===== src/rtl/v_instr_queue_if.sv =====
// Handshake bundle between the scalar-core feed, the vector instruction queue and v_sequencer.
// The slave modport is the queue side; the master modport is the core/sequencer side.
interface v_instr_queue_if #(
  parameter int DEPTH = 4
);
  localparam int CW = $clog2(DEPTH) + 1;

  logic          in_valid;
  logic          in_ready;
  logic [31:0]   in_instr;
  logic          out_valid;
  logic          out_ready;
  logic [5:0]    out_funct6;
  logic          out_vm;
  logic [4:0]    out_vs2;
  logic [4:0]    out_vs1;
  logic [2:0]    out_funct3;
  logic [4:0]    out_vd;
  logic [CW-1:0] count;
  logic          full;
  logic          empty;
  logic          illegal;

  modport master (
    output in_valid, in_instr, out_ready,
    input  in_ready, out_valid, out_funct6, out_vm, out_vs2, out_vs1, out_funct3, out_vd,
           count, full, empty, illegal
  );

  modport slave (
    input  in_valid, in_instr, out_ready,
    output in_ready, out_valid, out_funct6, out_vm, out_vs2, out_vs1, out_funct3, out_vd,
           count, full, empty, illegal
  );
endinterface


===== src/rtl/v_instr_queue.sv =====
// In-order RVV instruction FIFO with OP-V filtering and field pre-decode for v_sequencer.
// Optional V_IQ_BYPASS_EN: an empty queue forwards a legal incoming word in the same cycle.
module v_instr_queue #(
  parameter int         DEPTH    = 4,
  parameter logic [6:0] OPV_CODE = 7'b1010111
) (
  input logic clk,
  input logic rst,
  input logic flush,
  v_instr_queue_if.slave bus
);
  localparam int CW = $clog2(DEPTH) + 1;
  localparam int PW = $clog2(DEPTH);

  typedef struct packed {
    logic [5:0] funct6;
    logic       vm;
    logic [4:0] vs2;
    logic [4:0] vs1;
    logic [2:0] funct3;
    logic [4:0] vd;
  } entry_t;

  entry_t [DEPTH-1:0] mem_q, mem_d;
  logic [PW-1:0]      wr_ptr_q, wr_ptr_d;
  logic [PW-1:0]      rd_ptr_q, rd_ptr_d;
  logic [CW-1:0]      count_q, count_d;
  logic               illegal_q, illegal_d;

  logic   empty, full, opv, accept, push, pop, wr_en, byp;
  entry_t in_entry, head;

  assign in_entry = entry_t'(bus.in_instr[31:7]);
  assign opv      = (bus.in_instr[6:0] == OPV_CODE);
  assign empty    = (count_q == '0);
  assign full     = (count_q == CW'(DEPTH));

`ifdef V_IQ_BYPASS_EN
  assign byp = empty & bus.in_valid & opv;
`else
  assign byp = 1'b0;
`endif

  assign pop          = !empty & bus.out_ready;
  assign bus.in_ready = !full | pop;
  assign accept       = bus.in_valid & bus.in_ready;
  assign push         = accept & opv;
  // A bypassed word that the sequencer takes immediately never occupies a slot.
  assign wr_en        = push & !(byp & bus.out_ready);
  assign head         = byp ? in_entry : mem_q[rd_ptr_q];

  always_comb begin
    mem_d     = mem_q;
    wr_ptr_d  = wr_ptr_q;
    rd_ptr_d  = rd_ptr_q;
    count_d   = count_q;
    illegal_d = accept & !opv;
    if (flush) begin
      wr_ptr_d  = '0;
      rd_ptr_d  = '0;
      count_d   = '0;
      illegal_d = 1'b0;
    end else begin
      if (wr_en) begin
        mem_d[wr_ptr_q] = in_entry;
        wr_ptr_d        = wr_ptr_q + PW'(1);
      end
      if (pop) rd_ptr_d = rd_ptr_q + PW'(1);
      count_d = count_q + CW'(wr_en) - CW'(pop);
    end
  end

  always_ff @(posedge clk) begin
    if (rst) begin
      mem_q     <= '0;
      wr_ptr_q  <= '0;
      rd_ptr_q  <= '0;
      count_q   <= '0;
      illegal_q <= 1'b0;
    end else begin
      mem_q     <= mem_d;
      wr_ptr_q  <= wr_ptr_d;
      rd_ptr_q  <= rd_ptr_d;
      count_q   <= count_d;
      illegal_q <= illegal_d;
    end
  end

  assign bus.out_valid  = !empty | byp;
  assign bus.out_funct6 = head.funct6;
  assign bus.out_vm     = head.vm;
  assign bus.out_vs2    = head.vs2;
  assign bus.out_vs1    = head.vs1;
  assign bus.out_funct3 = head.funct3;
  assign bus.out_vd     = head.vd;
  assign bus.count      = count_q;
  assign bus.full       = full;
  assign bus.empty      = empty;
  assign bus.illegal    = illegal_q;
endmodule


===== src/flat_wrapper.sv =====
// flat-port wrapper written by rule: the top's interface ports become plain ports
module v_instr_queue_flat 
#(
  parameter int         DEPTH    = 4,
  parameter logic [6:0] OPV_CODE = 7'b1010111
)
  (clk, rst, flush, bus_in_valid, bus_in_instr, bus_out_ready, bus_in_ready, bus_out_valid, bus_out_funct6, bus_out_vm, bus_out_vs2, bus_out_vs1, bus_out_funct3, bus_out_vd, bus_count, bus_full, bus_empty, bus_illegal);
  v_instr_queue_if #(.DEPTH(DEPTH)) bus_i ();
  input logic clk;
  input logic rst;
  input logic flush;
  input wire logic [$bits(bus_i.in_valid)-1:0] bus_in_valid;
  input wire logic [$bits(bus_i.in_instr)-1:0] bus_in_instr;
  input wire logic [$bits(bus_i.out_ready)-1:0] bus_out_ready;
  output wire logic [$bits(bus_i.in_ready)-1:0] bus_in_ready;
  output wire logic [$bits(bus_i.out_valid)-1:0] bus_out_valid;
  output wire logic [$bits(bus_i.out_funct6)-1:0] bus_out_funct6;
  output wire logic [$bits(bus_i.out_vm)-1:0] bus_out_vm;
  output wire logic [$bits(bus_i.out_vs2)-1:0] bus_out_vs2;
  output wire logic [$bits(bus_i.out_vs1)-1:0] bus_out_vs1;
  output wire logic [$bits(bus_i.out_funct3)-1:0] bus_out_funct3;
  output wire logic [$bits(bus_i.out_vd)-1:0] bus_out_vd;
  output wire logic [$bits(bus_i.count)-1:0] bus_count;
  output wire logic [$bits(bus_i.full)-1:0] bus_full;
  output wire logic [$bits(bus_i.empty)-1:0] bus_empty;
  output wire logic [$bits(bus_i.illegal)-1:0] bus_illegal;
  assign bus_i.in_valid = bus_in_valid;
  assign bus_i.in_instr = bus_in_instr;
  assign bus_i.out_ready = bus_out_ready;
  assign bus_in_ready = bus_i.in_ready;
  assign bus_out_valid = bus_i.out_valid;
  assign bus_out_funct6 = bus_i.out_funct6;
  assign bus_out_vm = bus_i.out_vm;
  assign bus_out_vs2 = bus_i.out_vs2;
  assign bus_out_vs1 = bus_i.out_vs1;
  assign bus_out_funct3 = bus_i.out_funct3;
  assign bus_out_vd = bus_i.out_vd;
  assign bus_count = bus_i.count;
  assign bus_full = bus_i.full;
  assign bus_empty = bus_i.empty;
  assign bus_illegal = bus_i.illegal;
  v_instr_queue #(.DEPTH(DEPTH), .OPV_CODE(OPV_CODE)) u_core (.clk(clk), .rst(rst), .flush(flush), .bus(bus_i));
endmodule

===== config.mk =====
export PLATFORM = asap7
export DESIGN_NAME = v_instr_queue_flat
export DESIGN_NICKNAME = d
export VERILOG_FILES = /design/src/rtl/v_instr_queue_if.sv /design/src/rtl/v_instr_queue.sv /design/src/flat_wrapper.sv
export SDC_FILE = /design/constraint.sdc
export NUM_CORES = 1
export LEC_CHECK = 0
export ABC_AREA = 1
export BUFFER_PORTS_ARGS = -buffer_cell BUFx4_ASAP7_75t_R
export CAP_MARGIN = 20
export CORE_ASPECT_RATIO = 1.25
export CORE_MARGIN = 1
export CORE_UTILIZATION = 50
export CORNER = TC
export DETAILED_ROUTE_END_ITERATION = 8
export GPL_ROUTABILITY_DRIVEN = 0
export HOLD_SLACK_MARGIN = 2.0
export PLACE_DENSITY = 0.76
export SLEW_MARGIN = 20
export SYNTH_ARGS = -nofsm -noshare
export SYNTH_HDL_FRONTEND = slang
export SYNTH_SLANG_ARGS = --single-unit

===== constraint.sdc =====
# times in ps, capacitances in fF
create_clock -name clk -period 850 [get_ports clk]
set_input_delay 85 -clock clk [delete_from_list [all_inputs] [get_ports clk]]
set_output_delay 85 -clock clk [all_outputs]
set_load 10 [all_outputs]

# == Word level (Yosys, flattened, before mapping) ==
# Cells that the tools add are included.
# word_totals
regBits,108
latchBits,0
ram_bits,0
rom_bits,0
input_bits,37
out_inout_bits,33
memories,0
# classes
addsub,4
n_mul,0
div,0
magnitude_cmp,3
n_eq_ne,2
shifts,0
mux,5
bitwise,6
n_reduce_logical,7
# ops
operator,n
$bwmux W100,1
$bmux W25 S2,1
$demux W25 S2,1
$mux W25,2
$eq A7 B7 Y1 const B,1
$lt A2 B3 Y1 const B,2
$add A2 B1 Y2 const B,2
$and A1 B1 Y1,4
$add A3 B1 Y3,1
$eq A3 B3 Y1 const B,1
$logic_not A1 Y1,3
$logic_not A3 Y1,1
$sub A3 B1 Y3,1
$ge A2 B1 Y1 const B,1
$reduce_and A2 Y1,1
$reduce_or A2 Y1,1
$logic_and A1 B1 Y1,1
$not A1 Y1,1
$or A1 B1 Y1,1

# == Depth between registers and ports, before layout ==
# Gate-level depths: netlist of the first run.
# depth
ltp_word,8
ltp_mapped,10

# == Least setup slack after synthesis of the first run ==
# Ideal clock, no wire load.
# synth_timing
path_kind,register to register
startpoint,"register u_core.count_q[0], in the netlist u_core.bus.count[0]"
endpoint,"register u_core.count_q[2], in the netlist u_core.bus.count[2]"
setup_time_ps,20.6
t_arrival_ps,353.7
required_ps,829.4
setup_slack_ps,475.7
path_stages_with_launch,9
n_path_buf,0
path_cell_list,DFFHQNx1 -> INVx1 -> NOR2x2 -> NOR2x1 -> XOR2x2 -> NOR2x1 -> FAx1 -> XNOR2x2 -> NOR2x1
# synth_via
elab_chain_len,8
elab_cells_between_ends,10
classes_between,add/sub (2); eq/ne (1); bitwise (4); reduce/logical (3)
# synth_rtl
element,line_no,text
from (decl),v_instr_queue.sv:27,"logic [CW-1:0] count_q, count_d;"
from (signal assigned),v_instr_queue.sv:84,count_q <= count_d;
$logic_not A3 Y1 (*),v_instr_queue.sv:35,assign empty = (count_q == '0);
named net bus_empty,flat_wrapper.sv:25,output wire logic [$bits(bus_i.empty)-1:0] bus_empty;
$logic_not A1 Y1 (*),v_instr_queue.sv:44,assign pop = !empty & bus.out_ready;
$and A1 B1 Y1 (*),v_instr_queue.sv:44,
$or A1 B1 Y1,v_instr_queue.sv:45,assign bus.in_ready = !full | pop;
$and A1 B1 Y1,v_instr_queue.sv:46,assign accept = bus.in_valid & bus.in_ready;
$and A1 B1 Y1,v_instr_queue.sv:47,assign push = accept & opv;
$add A3 B1 Y3,v_instr_queue.sv:69,count_d = count_q + CW'(wr_en) - CW'(pop);
$sub A3 B1 Y3 (*),v_instr_queue.sv:69,
# The timed path passes the listed nets; every way through them passes the cells marked *.
# A chain may end at the register's enable or synchronous reset.

# == Worst setup path in the final report of the first run ==
# layout_timing
startpoint,register u_core.rd_ptr_q[0]
endpoint,output bus_out_vd[2]
# layout_via
elab_chain_len,2
# layout_rtl
element,line_no,text
from (decl),v_instr_queue.sv:26,"logic [PW-1:0] rd_ptr_q, rd_ptr_d;"
from (signal assigned),v_instr_queue.sv:83,rd_ptr_q <= rd_ptr_d;
$bmux W25 S2,v_instr_queue.sv:50,assign head = byp ? in_entry : mem_q[rd_ptr_q];
$mux W25 (implied by the code),v_instr_queue.sv:50,
to (decl),flat_wrapper.sv:22,output wire logic [$bits(bus_i.out_vd)-1:0] bus_out_vd;
# No other way between the ends. The select of a mux whose other input is x is not followed.

==> impl_metrics.env, run 1 <==
export IMPL_worstHoldPathType="in2reg"
export IMPL_share_of_layout_cells_above_drive_strength_1=0.138
export IMPL_min_period_ps=591
export IMPL_static_leakage_power_uw=0.0987
export IMPL_fin_worst_skew_ps=5.51
export IMPL_max_slew_margin=0.258
export IMPL_critical_path_required_ps=765
export IMPL_route_layer_m2_wl_um=716
export IMPL_worst_setup_path_start_kind="flip-flop"
export IMPL_post_route_clock_period_utilization=0.695
export IMPL_synth_async_sr_flop_share=0
export IMPL_register_area_sq_um=31.5
export IMPL_cts_resized=0
export IMPL_vias=6457
export IMPL_clk_insertion_delay_late_ps=67
export IMPL_arrival_ps=506
export IMPL_fp_row_count=58
export IMPL_pin_count=70
export IMPL_synth_yosys_warnings=1
export IMPL_timing_max_transition_violations_final=0
export IMPL_synth_largest_area_cell="DFFHQNx1_ASAP7_75t_R"
export IMPL_port_buffers=69
export IMPL_clock_sinks=108
export IMPL_synth_top_area_share=0.312
export IMPL_grt_util_all_layers=0.0906
export IMPL_most_frequently_used_cell_type_in_the_post_synthesis_netlist="INVx1_ASAP7_75t_R"
export IMPL_cts_hold_fix_buffers=0
export IMPL_netlist_top_cells_area="DFFHQNx1_ASAP7_75t_R 31%, NAND3x1_ASAP7_75t_R 16%, AOI21x1_ASAP7_75t_R 12%"
export IMPL_design_die_area_sq_um=263
export IMPL_postRouteWirelength_mm=1.89
export IMPL_finish_utilization=0.540
export IMPL_worst_setup_path_end_kind="output port"
export IMPL_synthDistinctLibCells=25
export IMPL_detailroute_wirelength_m4_um=145
export IMPL_synth_area_sq_um=101
export IMPL_dr_wl_m3_um=986
export IMPL_power_density_nw_per_um2=2360
export IMPL_dp_hpwl_mm=1.15
export IMPL_cts_tree="built"
export IMPL_dominantRegCellSynth="DFFHQNx1_ASAP7_75t_R"
export IMPL_syn2layout_area_growth_pct=5.89
export IMPL_post_cts_setup_buffer_count=0
export IMPL_floorplan_die_width_um=14.7
export IMPL_placeableCoreArea_sq_um=198
export IMPL_via_count_of_the_first_global_routing_pass=6122
export IMPL_maxCapViolations=0
export IMPL_drt_antenna_violating_nets=0
export IMPL_nNetsFinal=833
export IMPL_syn_nets=836
export IMPL_route_detailed_vias_per_inst=7.06
export IMPL_criticalPathCategory="reg2out"
export IMPL_vdd_ir_drop_worst_uv=784
export IMPL_synthesized_instance_count=798
export IMPL_drt_pass1_iterations=2
export IMPL_grt_start_max_net_pins=76
export IMPL_htree_num_levels=3
export IMPL_cts_reportedPaths_clkPinSlew_ps=32
export IMPL_overflow=0
export IMPL_max_freq_mhz=1690
export IMPL_setup_total_negative_slack_ps=0
export IMPL_rrSetupSlack_ps=426
export IMPL_hold_viol=0
export IMPL_pin_slew_with_the_least_headroom_to_its_limit_ps=238
export IMPL_grt_setup_unrepaired="false"
export IMPL_insertedDiodeCount=0
export IMPL_final_setup_viol_count=0
export IMPL_avgSynthCellArea_sq_um=0.127
export IMPL_netlist_top_cells_count="121 x INVx1_ASAP7_75t_R, 108 x DFFHQNx1_ASAP7_75t_R, 102 x AO21x1_ASAP7_75t_R, 102 x NAND3x1_ASAP7_75t_R"
export IMPL_number_of_buffers_inserted_during_clock_tree_synthesis=9
export IMPL_die_height_um=17.9
export IMPL_max_clock_path_buffers=2
export IMPL_report_power_total_uw=252
export IMPL_route_detailed_wl_per_inst_um=2.07
export IMPL_multi_input_area_sq_um=56.3
export IMPL_ctsRootBufferMaster="BUFx4_ASAP7_75t_R"
export IMPL_fillers=1047
export IMPL_outcome="finished, final reports clean"
export IMPL_drc_errors=0
export IMPL_initial_core_util=0.510
export IMPL_detail_route_iter0_violations=132
export IMPL_yosys_register_bits=108
export IMPL_critical_path_max_fanout=28
export IMPL_first_pass_grt_wire_length_mm=3.06
export IMPL_hold_slack_ps=53.3
export IMPL_synth_yosys_seq_area_share=0.312
-- registers in the layout (all words and copies together), names as in the netlist --
name / count
u_core.mem_q: 100
u_core.bus.count: 3
u_core.rd_ptr_q: 2
u_core.wr_ptr_q: 2
u_core.bus.illegal: 1
-- cells in the final DEF (no fill, tap or decap) --
cell	instances
DFFHQNx2_ASAP7_75t_R	1
OAI21x1_ASAP7_75t_R	101
NAND2x2_ASAP7_75t_R	1
INVx2_ASAP7_75t_R	4
NAND3x2_ASAP7_75t_R	1
AO21x1_ASAP7_75t_R	102
FAx1_ASAP7_75t_R	1
NAND3x1_ASAP7_75t_R	102
NAND2x1_ASAP7_75t_R	36
NOR2x2_ASAP7_75t_R	6
INVx5_ASAP7_75t_R	1
DFFHQNx1_ASAP7_75t_R	107
BUFx6f_ASAP7_75t_R	2
XOR2x2_ASAP7_75t_R	3
BUFx4_ASAP7_75t_R	78
AND2x2_ASAP7_75t_R	1
INVx3_ASAP7_75t_R	1
NOR2x1_ASAP7_75t_R	12
XNOR2x2_ASAP7_75t_R	1
BUFx24_ASAP7_75t_R	2
OR3x1_ASAP7_75t_R	1
INVx1_ASAP7_75t_R	120
NOR3x1_ASAP7_75t_R	2
AND3x1_ASAP7_75t_R	4
BUFx4f_ASAP7_75t_R	2
BUFx10_ASAP7_75t_R	2
AOI21x1_ASAP7_75t_R	101
BUFx3_ASAP7_75t_R	3
NOR3x2_ASAP7_75t_R	1
-- per-layer routing --
layer / share of wire / GRT usage
M4: 0.077 / 0.0192
M2: 0.38 / 0.207
M7: 0 / 0
M3: 0.52 / 0.191
M5: 0.022 / 0.0217
M6: 0 / 0
-- where the power goes --
| group | internal, uW | switching [uW] | leakage, uW |
|---|---|---|---|
| Sequential | 149 | 0.0877 | 0.0237 |
| Combinational | 5.04 | 13.0 | 0.0728 |
| Clock | 34.6 | 50.2 | 0.00217 |
-- worst max-delay path: stages, from the launching register on --
cell and delay [ps]:
DFFHQNx1_ASAP7_75t_R 153, INVx1_ASAP7_75t_R 155, AO21x1_ASAP7_75t_R 48, AO21x1_ASAP7_75t_R 26, NAND2x1_ASAP7_75t_R 15, BUFx4_ASAP7_75t_R 35
-- metrics by stage --
stage / instance area, sq um / worst slack (ps) / std cells
after floorplan: 101 / 476 / 798
after global placement: 104 / 338 / 898
after detailed placement: 104 / 339 / 898
after CTS: 106 / 262 / 913
after global routing: 107 / 240 / 915
final: 107 / 259 / 915
-- logic make-up (layout without fill, tap and decap cells) --
| logic type | count (synthesis) | after routing | synth area share |
|---|---|---|---|
| buffers and inverters | 214 | 215 | 0.130 |
| AND/OR/NAND/NOR | 167 | 167 | 0.228 |
| XOR/XNOR | 4 | 4 | 0.00635 |
| flip-flops | 108 | 108 | 0.312 |
| AO/OA/AOI/OAI | 304 | 304 | 0.322 |
| adder cells (fa/ha/maj) | 1 | 1 | 0.00202 |
-- path summary, 6_finish.rpt --
kind,start,end,depth (start not counted)
worst min register to register,u_core.mem_q[20]$_SDFFE_PP0P_,u_core.mem_q[20]$_SDFFE_PP0P_,3
worst max-delay path,u_core.rd_ptr_q[0]$_SDFFE_PP0P_,bus_out_vd[2],5
worst min-delay path,bus_in_instr[17],u_core.mem_q[60]$_SDFFE_PP0P_,3
worst max register to register,u_core.wr_ptr_q[1]$_SDFFE_PP0P_,u_core.mem_q[6]$_SDFFE_PP0P_,5
-- final cells by class --
| cell class | instances | area share |
|---|---|---|
| inverters | 124 | 0.0513 |
| clock inverters | 2 | 0.00164 |
| well taps | 116 | 0.0316 |
| repair buffers | 76 | 0.0792 |
| clock buffers | 13 | 0.0146 |
| flip-flops and latches | 108 | 0.295 |
| multi-input cells | 476 | 0.527 |
Power figures use the tool's default switching activity.
==> run 2: changes to the inputs <==
Settings changed: PLACE_DENSITY 0.76 to 0.78.
Clock period 850 ps to 490 ps, I/O delays scaled along.
==> run 2 against run 1 <==
  * The flow now finishes with violations (max-slew violations)
  * Power is 81% higher
  * Sequential share of layout area hardly changed
  * Worst hold slack worse by 36 ps
  * Global-route usage hardly changed
  * Sequential cell count stayed put
  * Worst setup slack worse by 160 ps
  * Routed wire length is 1.2% lower
  * Combinational power is 75% higher
  * First-iteration DRC count is 31% higher
  * Clock-buffer cell count is 2 higher
  * Non-clock buffer count is 5 higher
  * Critical endpoint is now bus_out_vd[3]
==> impl_metrics.env, run 2 (synthesized netlist as in run 1, its figures left out) <==
export IMPL_outcome="complete, but fails checks"
export IMPL_violations="max-slew violations"
export IMPL_postRouteWirelength_mm=1.87
export IMPL_initial_core_util=0.510
export IMPL_cts_tree="built"
export IMPL_worst_setup_path_end_kind="output port"
export IMPL_max_slew_margin=-0.300
export IMPL_min_period_ps=386
export IMPL_cts_resized=0
export IMPL_registers_top_by_ff_count="u_core.mem_q"
export IMPL_register_area_sq_um=31.5
export IMPL_timing_hold_worst_endpoint="u_core.mem_q[89]$_SDFFE_PP0P_"
export IMPL_ctsRootBufferMaster="BUFx4_ASAP7_75t_R"
export IMPL_worstHoldPathType="in2reg"
export IMPL_worstHoldStart="bus_in_instr[21]"
export IMPL_hold_slack_ps=16.8
export IMPL_post_route_clock_period_utilization=0.789
export IMPL_hold_viol=0
export IMPL_clock_sinks=108
export IMPL_clk_insertion_delay_late_ps=66
export IMPL_fillers=1049
export IMPL_syn2layout_area_growth_pct=6.04
export IMPL_placed_cell_area_sq_um=105
export IMPL_post_cts_setup_buffer_count=0
export IMPL_insertedDiodeCount=0
export IMPL_cts_reportedPaths_clkPinSlew_ps=32
export IMPL_fp_row_count=58
export IMPL_mostFrequentLayoutCells="120 x INVx1_ASAP7_75t_R, 107 x DFFHQNx1_ASAP7_75t_R, 102 x AO21x1_ASAP7_75t_R, 102 x NAND3x1_ASAP7_75t_R"
export IMPL_maxCapViolations=0
export IMPL_design_die_area_sq_um=263
export IMPL_route_detailed_vias_per_inst=7.06
export IMPL_vdd_ir_drop_worst_uv=1710
export IMPL_grt_util_all_layers=0.0904
export IMPL_number_of_buffers_inserted_during_clock_tree_synthesis=9
export IMPL_final_setup_viol_count=0
export IMPL_finish_utilization=0.541
export IMPL_timing_max_transition_violations_final=56
export IMPL_critical_path_max_fanout=26
export IMPL_max_freq_mhz=2590
export IMPL_overflow=0
export IMPL_power_density_nw_per_um2=4280
export IMPL_grt_busiest_layer="M3"
export IMPL_dp_hpwl_mm=1.12
export IMPL_nNetsFinal=838
export IMPL_pin_count=70
export IMPL_rrSetupSlack_ps=153
export IMPL_m2_usage=0.194
export IMPL_crit_start="u_core.rd_ptr_q[0]$_SDFFE_PP0P_"
export IMPL_m4_usage=0.0208
export IMPL_htree_num_levels=3
export IMPL_pin_slew_with_the_least_headroom_to_its_limit_ps=416
export IMPL_grt_start_max_net_pins=101
export IMPL_multi_input_area_sq_um=56.3
export IMPL_first_pass_grt_wire_length_mm=3.05
export IMPL_criticalPathCategory="reg2out"
export IMPL_drt_antenna_violating_nets=0
export IMPL_groute_layer_m3_usage=0.201
export IMPL_design_area_sq_um=107
export IMPL_placeableCoreArea_sq_um=198
export IMPL_static_leakage_power_uw=0.0978
export IMPL_arrival_ps=337
export IMPL_worst_hold_path_num_cells=3
export IMPL_critical_path_reg2reg_startpoint="u_core.bus.count[1]$_SDFF_PP0_"
export IMPL_max_clock_path_buffers=2
export IMPL_via_count_of_the_first_global_routing_pass=6301
export IMPL_floorplan_die_width_um=14.7
export IMPL_port_buffers=69
export IMPL_mostFrequentLayoutCell="INVx1_ASAP7_75t_R"
export IMPL_largest_register_ff_count=100
export IMPL_share_of_layout_cells_above_drive_strength_1=0.144
export IMPL_worst_setup_path_start_kind="flip-flop"
export IMPL_route_detailed_wl_per_inst_um=2.03
export IMPL_drt_pass1_iterations=3
export IMPL_die_height_um=17.9
export IMPL_fin_cells=921
export IMPL_critical_path_required_ps=441
export IMPL_worstRegToRegCells=6
export IMPL_dpl_cell_count=905
export IMPL_grt_setup_unrepaired="false"
export IMPL_r2r_path_end="u_core.mem_q[96]$_SDFFE_PP0P_"
export IMPL_detail_route_iter0_violations=173
export IMPL_cts_hold_fix_buffers=0
export IMPL_setup_total_negative_slack_ps=0
export IMPL_fin_worst_skew_ps=4.12
export IMPL_vias=6502
export IMPL_drc_errors=0
run 2: cell count changes in the layout (fill, tap and decap cells not counted):
cell,previous run,this run
BUFx2_ASAP7_75t_R,0,1
BUFx24_ASAP7_75t_R,2,1
BUFx3_ASAP7_75t_R,3,10
INVx5_ASAP7_75t_R,1,0
run 2: metal layers:
metal | routed length (um) | part of all wire | vias up
M5 | 39 | 0.021 | 0
M4 | 161 | 0.086 | 44
M6 | 0 | 0 | 0
M3 | 992 | 0.53 | 319
M7 | 0 | 0 | -
M2 | 674 | 0.36 | 3541
M1 | - | - | 2598
run 2: cell type report:
class / count / area share
inverters: 124 / 0.0512
flip-flops and latches: 108 / 0.294
repair buffers: 81 / 0.0767
multi-input cells: 476 / 0.526
well taps: 116 / 0.0316
clock buffers: 15 / 0.0193
clock inverters: 1 / 0.000681
run 2: power by group:
| group | switching [uW] | internal, uW | total (uW) | leakage, uW |
|---|---|---|---|---|
| clock network | 86.3 | 80.8 | 167 | 0.00282 |
| logic | 22.6 | 8.94 | 31.6 | 0.0713 |
| registers | 0.117 | 259 | 259 | 0.0237 |
run 2: per-stage QoR:
stage	power, uW	setup slack (ps)
finish	458	104
global route	467	89.2
CTS	459	102
detailed placement	303	169
global placement	303	173
floorplan	296	116
run 2: how the worst max path moves through the flow:
stage / to / slack [ps] / cells after the start
2_1_floorplan: u_core.bus.count[2]$_SDFF_PP0_ / 116 / 8
3_3_place_gp: u_core.mem_q[89]$_SDFFE_PP0P_ / 173 / 6
3_5_place_dp: u_core.mem_q[14]$_SDFFE_PP0P_ / 169 / 6
4_1_cts: bus_out_vd[3] / 102 / 5
5_1_grt: bus_out_vs1[3] / 89 / 5
6_report: bus_out_vd[3] / 104 / 5
run 2: critical path: stages (launching register included):
cell                  delay [ps]
DFFHQNx1_ASAP7_75t_R          59
INVx1_ASAP7_75t_R             85
AO21x1_ASAP7_75t_R            45
AO21x1_ASAP7_75t_R            24
NAND2x1_ASAP7_75t_R           18
BUFx4_ASAP7_75t_R             38
==> run 3: changes to the inputs <==
Clock period 490 ps to 335 ps, I/O delays scaled along.
==> run 3 against run 2 <==
  * The run now ends clean
  * Largest power group unchanged
  * Worst setup slack got worse by 97 ps
  * Sequential power rose by 46%
  * Combinational power rose by 61%
  * Critical path depth did not move
  * Power rose by 41%
  * Utilization rose by 1.8 points
  * Clock skew rose by 0.77 ps
==> impl_metrics.env, run 3 (synthesized netlist as in run 1, its figures left out) <==
export IMPL_mostFrequentLayoutCell="INVx1_ASAP7_75t_R"
export IMPL_fin_worst_skew_ps=4.89
export IMPL_maxCapViolations=0
export IMPL_placeableCoreArea_sq_um=198
export IMPL_finish_utilization=0.559
export IMPL_timing_max_transition_violations_final=0
export IMPL_grt_start_max_net_pins=76
export IMPL_critical_path_max_fanout=26
export IMPL_timing_critical_path_slowest_stage_cell="DFFHQNx2_ASAP7_75t_R"
export IMPL_nNetsFinal=871
export IMPL_cts_tree="built"
export IMPL_route_detailed_vias_per_inst=7.06
export IMPL_report_power_total_uw=644
export IMPL_dp_hpwl_mm=1.17
export IMPL_mostFrequentLayoutCells="119 x INVx1_ASAP7_75t_R, 106 x DFFHQNx1_ASAP7_75t_R, 102 x AO21x1_ASAP7_75t_R, 102 x NAND3x1_ASAP7_75t_R"
export IMPL_design_die_area_sq_um=263
export IMPL_ctsRootBufferMaster="BUFx4_ASAP7_75t_R"
export IMPL_number_of_buffers_inserted_during_clock_tree_synthesis=9
export IMPL_vias=6736
export IMPL_cts_reportedPaths_clkPinSlew_ps=30
export IMPL_pin_count=70
export IMPL_post_route_clock_period_utilization=0.980
export IMPL_criticalPathCategory="reg2out"
export IMPL_floorplan_die_width_um=14.7
export IMPL_port_buffers=69
export IMPL_arrival_ps=295
export IMPL_dr_wl_m3_um=979
export IMPL_hold_slack_ps=2.84
export IMPL_insertedDiodeCount=0
export IMPL_worstHoldPathType="in2reg"
export IMPL_clock_sinks=108
export IMPL_detail_route_iter0_violations=87
export IMPL_overflow=0
export IMPL_postRouteWirelength_mm=1.90
export IMPL_pin_slew_with_the_least_headroom_to_its_limit_ps=171
export IMPL_worst_path_most_repeated_cell="AO21x1_ASAP7_75t_R"
export IMPL_initial_core_util=0.510
export IMPL_static_leakage_power_uw=0.106
export IMPL_route_layer_m2_wl_um=710
export IMPL_grt_util_all_layers=0.0900
export IMPL_crit_chain="BUFx16f -> AO21x1 -> AO21x1 -> NAND2x1 -> BUFx4"
export IMPL_drt_antenna_violating_nets=0
export IMPL_syn2layout_area_growth_pct=9.62
export IMPL_worst_setup_path_end_kind="output port"
export IMPL_worst_setup_path_start_kind="flip-flop"
export IMPL_max_clock_path_buffers=2
export IMPL_die_height_um=17.9
export IMPL_via_count_of_the_first_global_routing_pass=6336
export IMPL_cp_num_buf_inv=2
export IMPL_detailroute_wirelength_m4_um=168
export IMPL_drt_pass1_iterations=4
export IMPL_timing_critical_path_max_delay_family="flip-flops"
export IMPL_vdd_ir_drop_worst_uv=2440
export IMPL_hold_viol=0
export IMPL_timing_critical_path_slowest_cell_delay_ps=83
export IMPL_critical_path_required_ps=302
export IMPL_final_setup_viol_count=0
export IMPL_largest_register_ff_count=100
export IMPL_htree_num_levels=3
export IMPL_registers_top_by_ff_count="u_core.mem_q"
export IMPL_route_detailed_wl_per_inst_um=1.99
export IMPL_min_period_ps=328
export IMPL_outcome="finished, final reports clean"
export IMPL_fillers=1044
export IMPL_drc_errors=0
export IMPL_clk_insertion_delay_late_ps=67
export IMPL_fp_row_count=58
export IMPL_first_pass_grt_wire_length_mm=3.04
export IMPL_share_of_layout_cells_above_drive_strength_1=0.180
export IMPL_max_slew_margin=0.466
export IMPL_max_freq_mhz=3040
export IMPL_power_density_nw_per_um2=5820
[run 3: worst paths after layout]
kind | depth (start not counted) | endpoint | startpoint | slack (ps)
setup / recovery | 5 | bus_out_vd[3] | u_core.rd_ptr_q[1]$_SDFFE_PP0P_ | 7
hold / removal | 3 | u_core.mem_q[33]$_SDFFE_PP0P_ | bus_in_instr[15] | 3
setup reg to reg | 7 | u_core.mem_q[10]$_SDFFE_PP0P_ | u_core.bus.count[1]$_SDFF_PP0_ | 21
hold reg to reg | 3 | u_core.mem_q[2]$_SDFFE_PP0P_ | u_core.mem_q[2]$_SDFFE_PP0P_ | 64
[run 3: repair_timing]
item	4_1_cts	5_1_grt
hold buffers	15	5
setup buffers	0	2
cloned	0	1
endpoints found under the setup margin	11	25
hold endpoints to repair	46	6
resized for setup	1	11
[run 3: per-stage QoR]
stage	cell area [sq um]	setup slack, ps	std cells	setup TNS (ps)
floorplan	101	8.27	798	0
global placement	107	33.3	915	0
detailed placement	107	28.8	915	0
CTS	110	0.536	946	0
global route	111	-2.01	954	-2.01
finish	111	6.55	954	0
[run 3: worst register-to-register path, stage by stage (launching register included)]
cell	delay, ps
DFFHQNx1_ASAP7_75t_R	91
NAND2x2_ASAP7_75t_R	19
NOR2x2_ASAP7_75t_R	17
AOI21x1_ASAP7_75t_R	26
NAND3x1_ASAP7_75t_R	24
BUFx10_ASAP7_75t_R	43
OAI21x1_ASAP7_75t_R	65
AOI21x1_ASAP7_75t_R	15
[run 3: cell type report]
| class | instances | area, sq um | share of cell area |
|---|---|---|---|
| Tap cell | 116 | 3.38 | 0.0306 |
| Timing Repair Buffer | 114 | 12.1 | 0.109 |
| Clock buffer | 14 | 1.59 | 0.0144 |
| Multi-Input combinational cell | 476 | 56.3 | 0.509 |
| Sequential cell | 108 | 31.5 | 0.285 |
| Clock inverter | 2 | 0.175 | 0.00158 |
| Inverter | 124 | 5.55 | 0.0502 |
[run 3: layer usage]
| metal | vias up | track usage | share of wire |
|---|---|---|---|
| M6 | 0 | 0 | 0 |
| M7 | - | 0 | 0 |
| M4 | 42 | 0.0228 | 0.088 |
| M5 | 0 | 0.0206 | 0.021 |
| M3 | 343 | 0.191 | 0.52 |
| M1 | 2664 | - | - |
| M2 | 3687 | 0.201 | 0.37 |
[run 3: power breakdown]
group	switching, uW	internal (uW)	leakage, uW
combinational	34.2	16.6	0.0798
sequential	0.171	379	0.0237
clock	126	88.1	0.00217
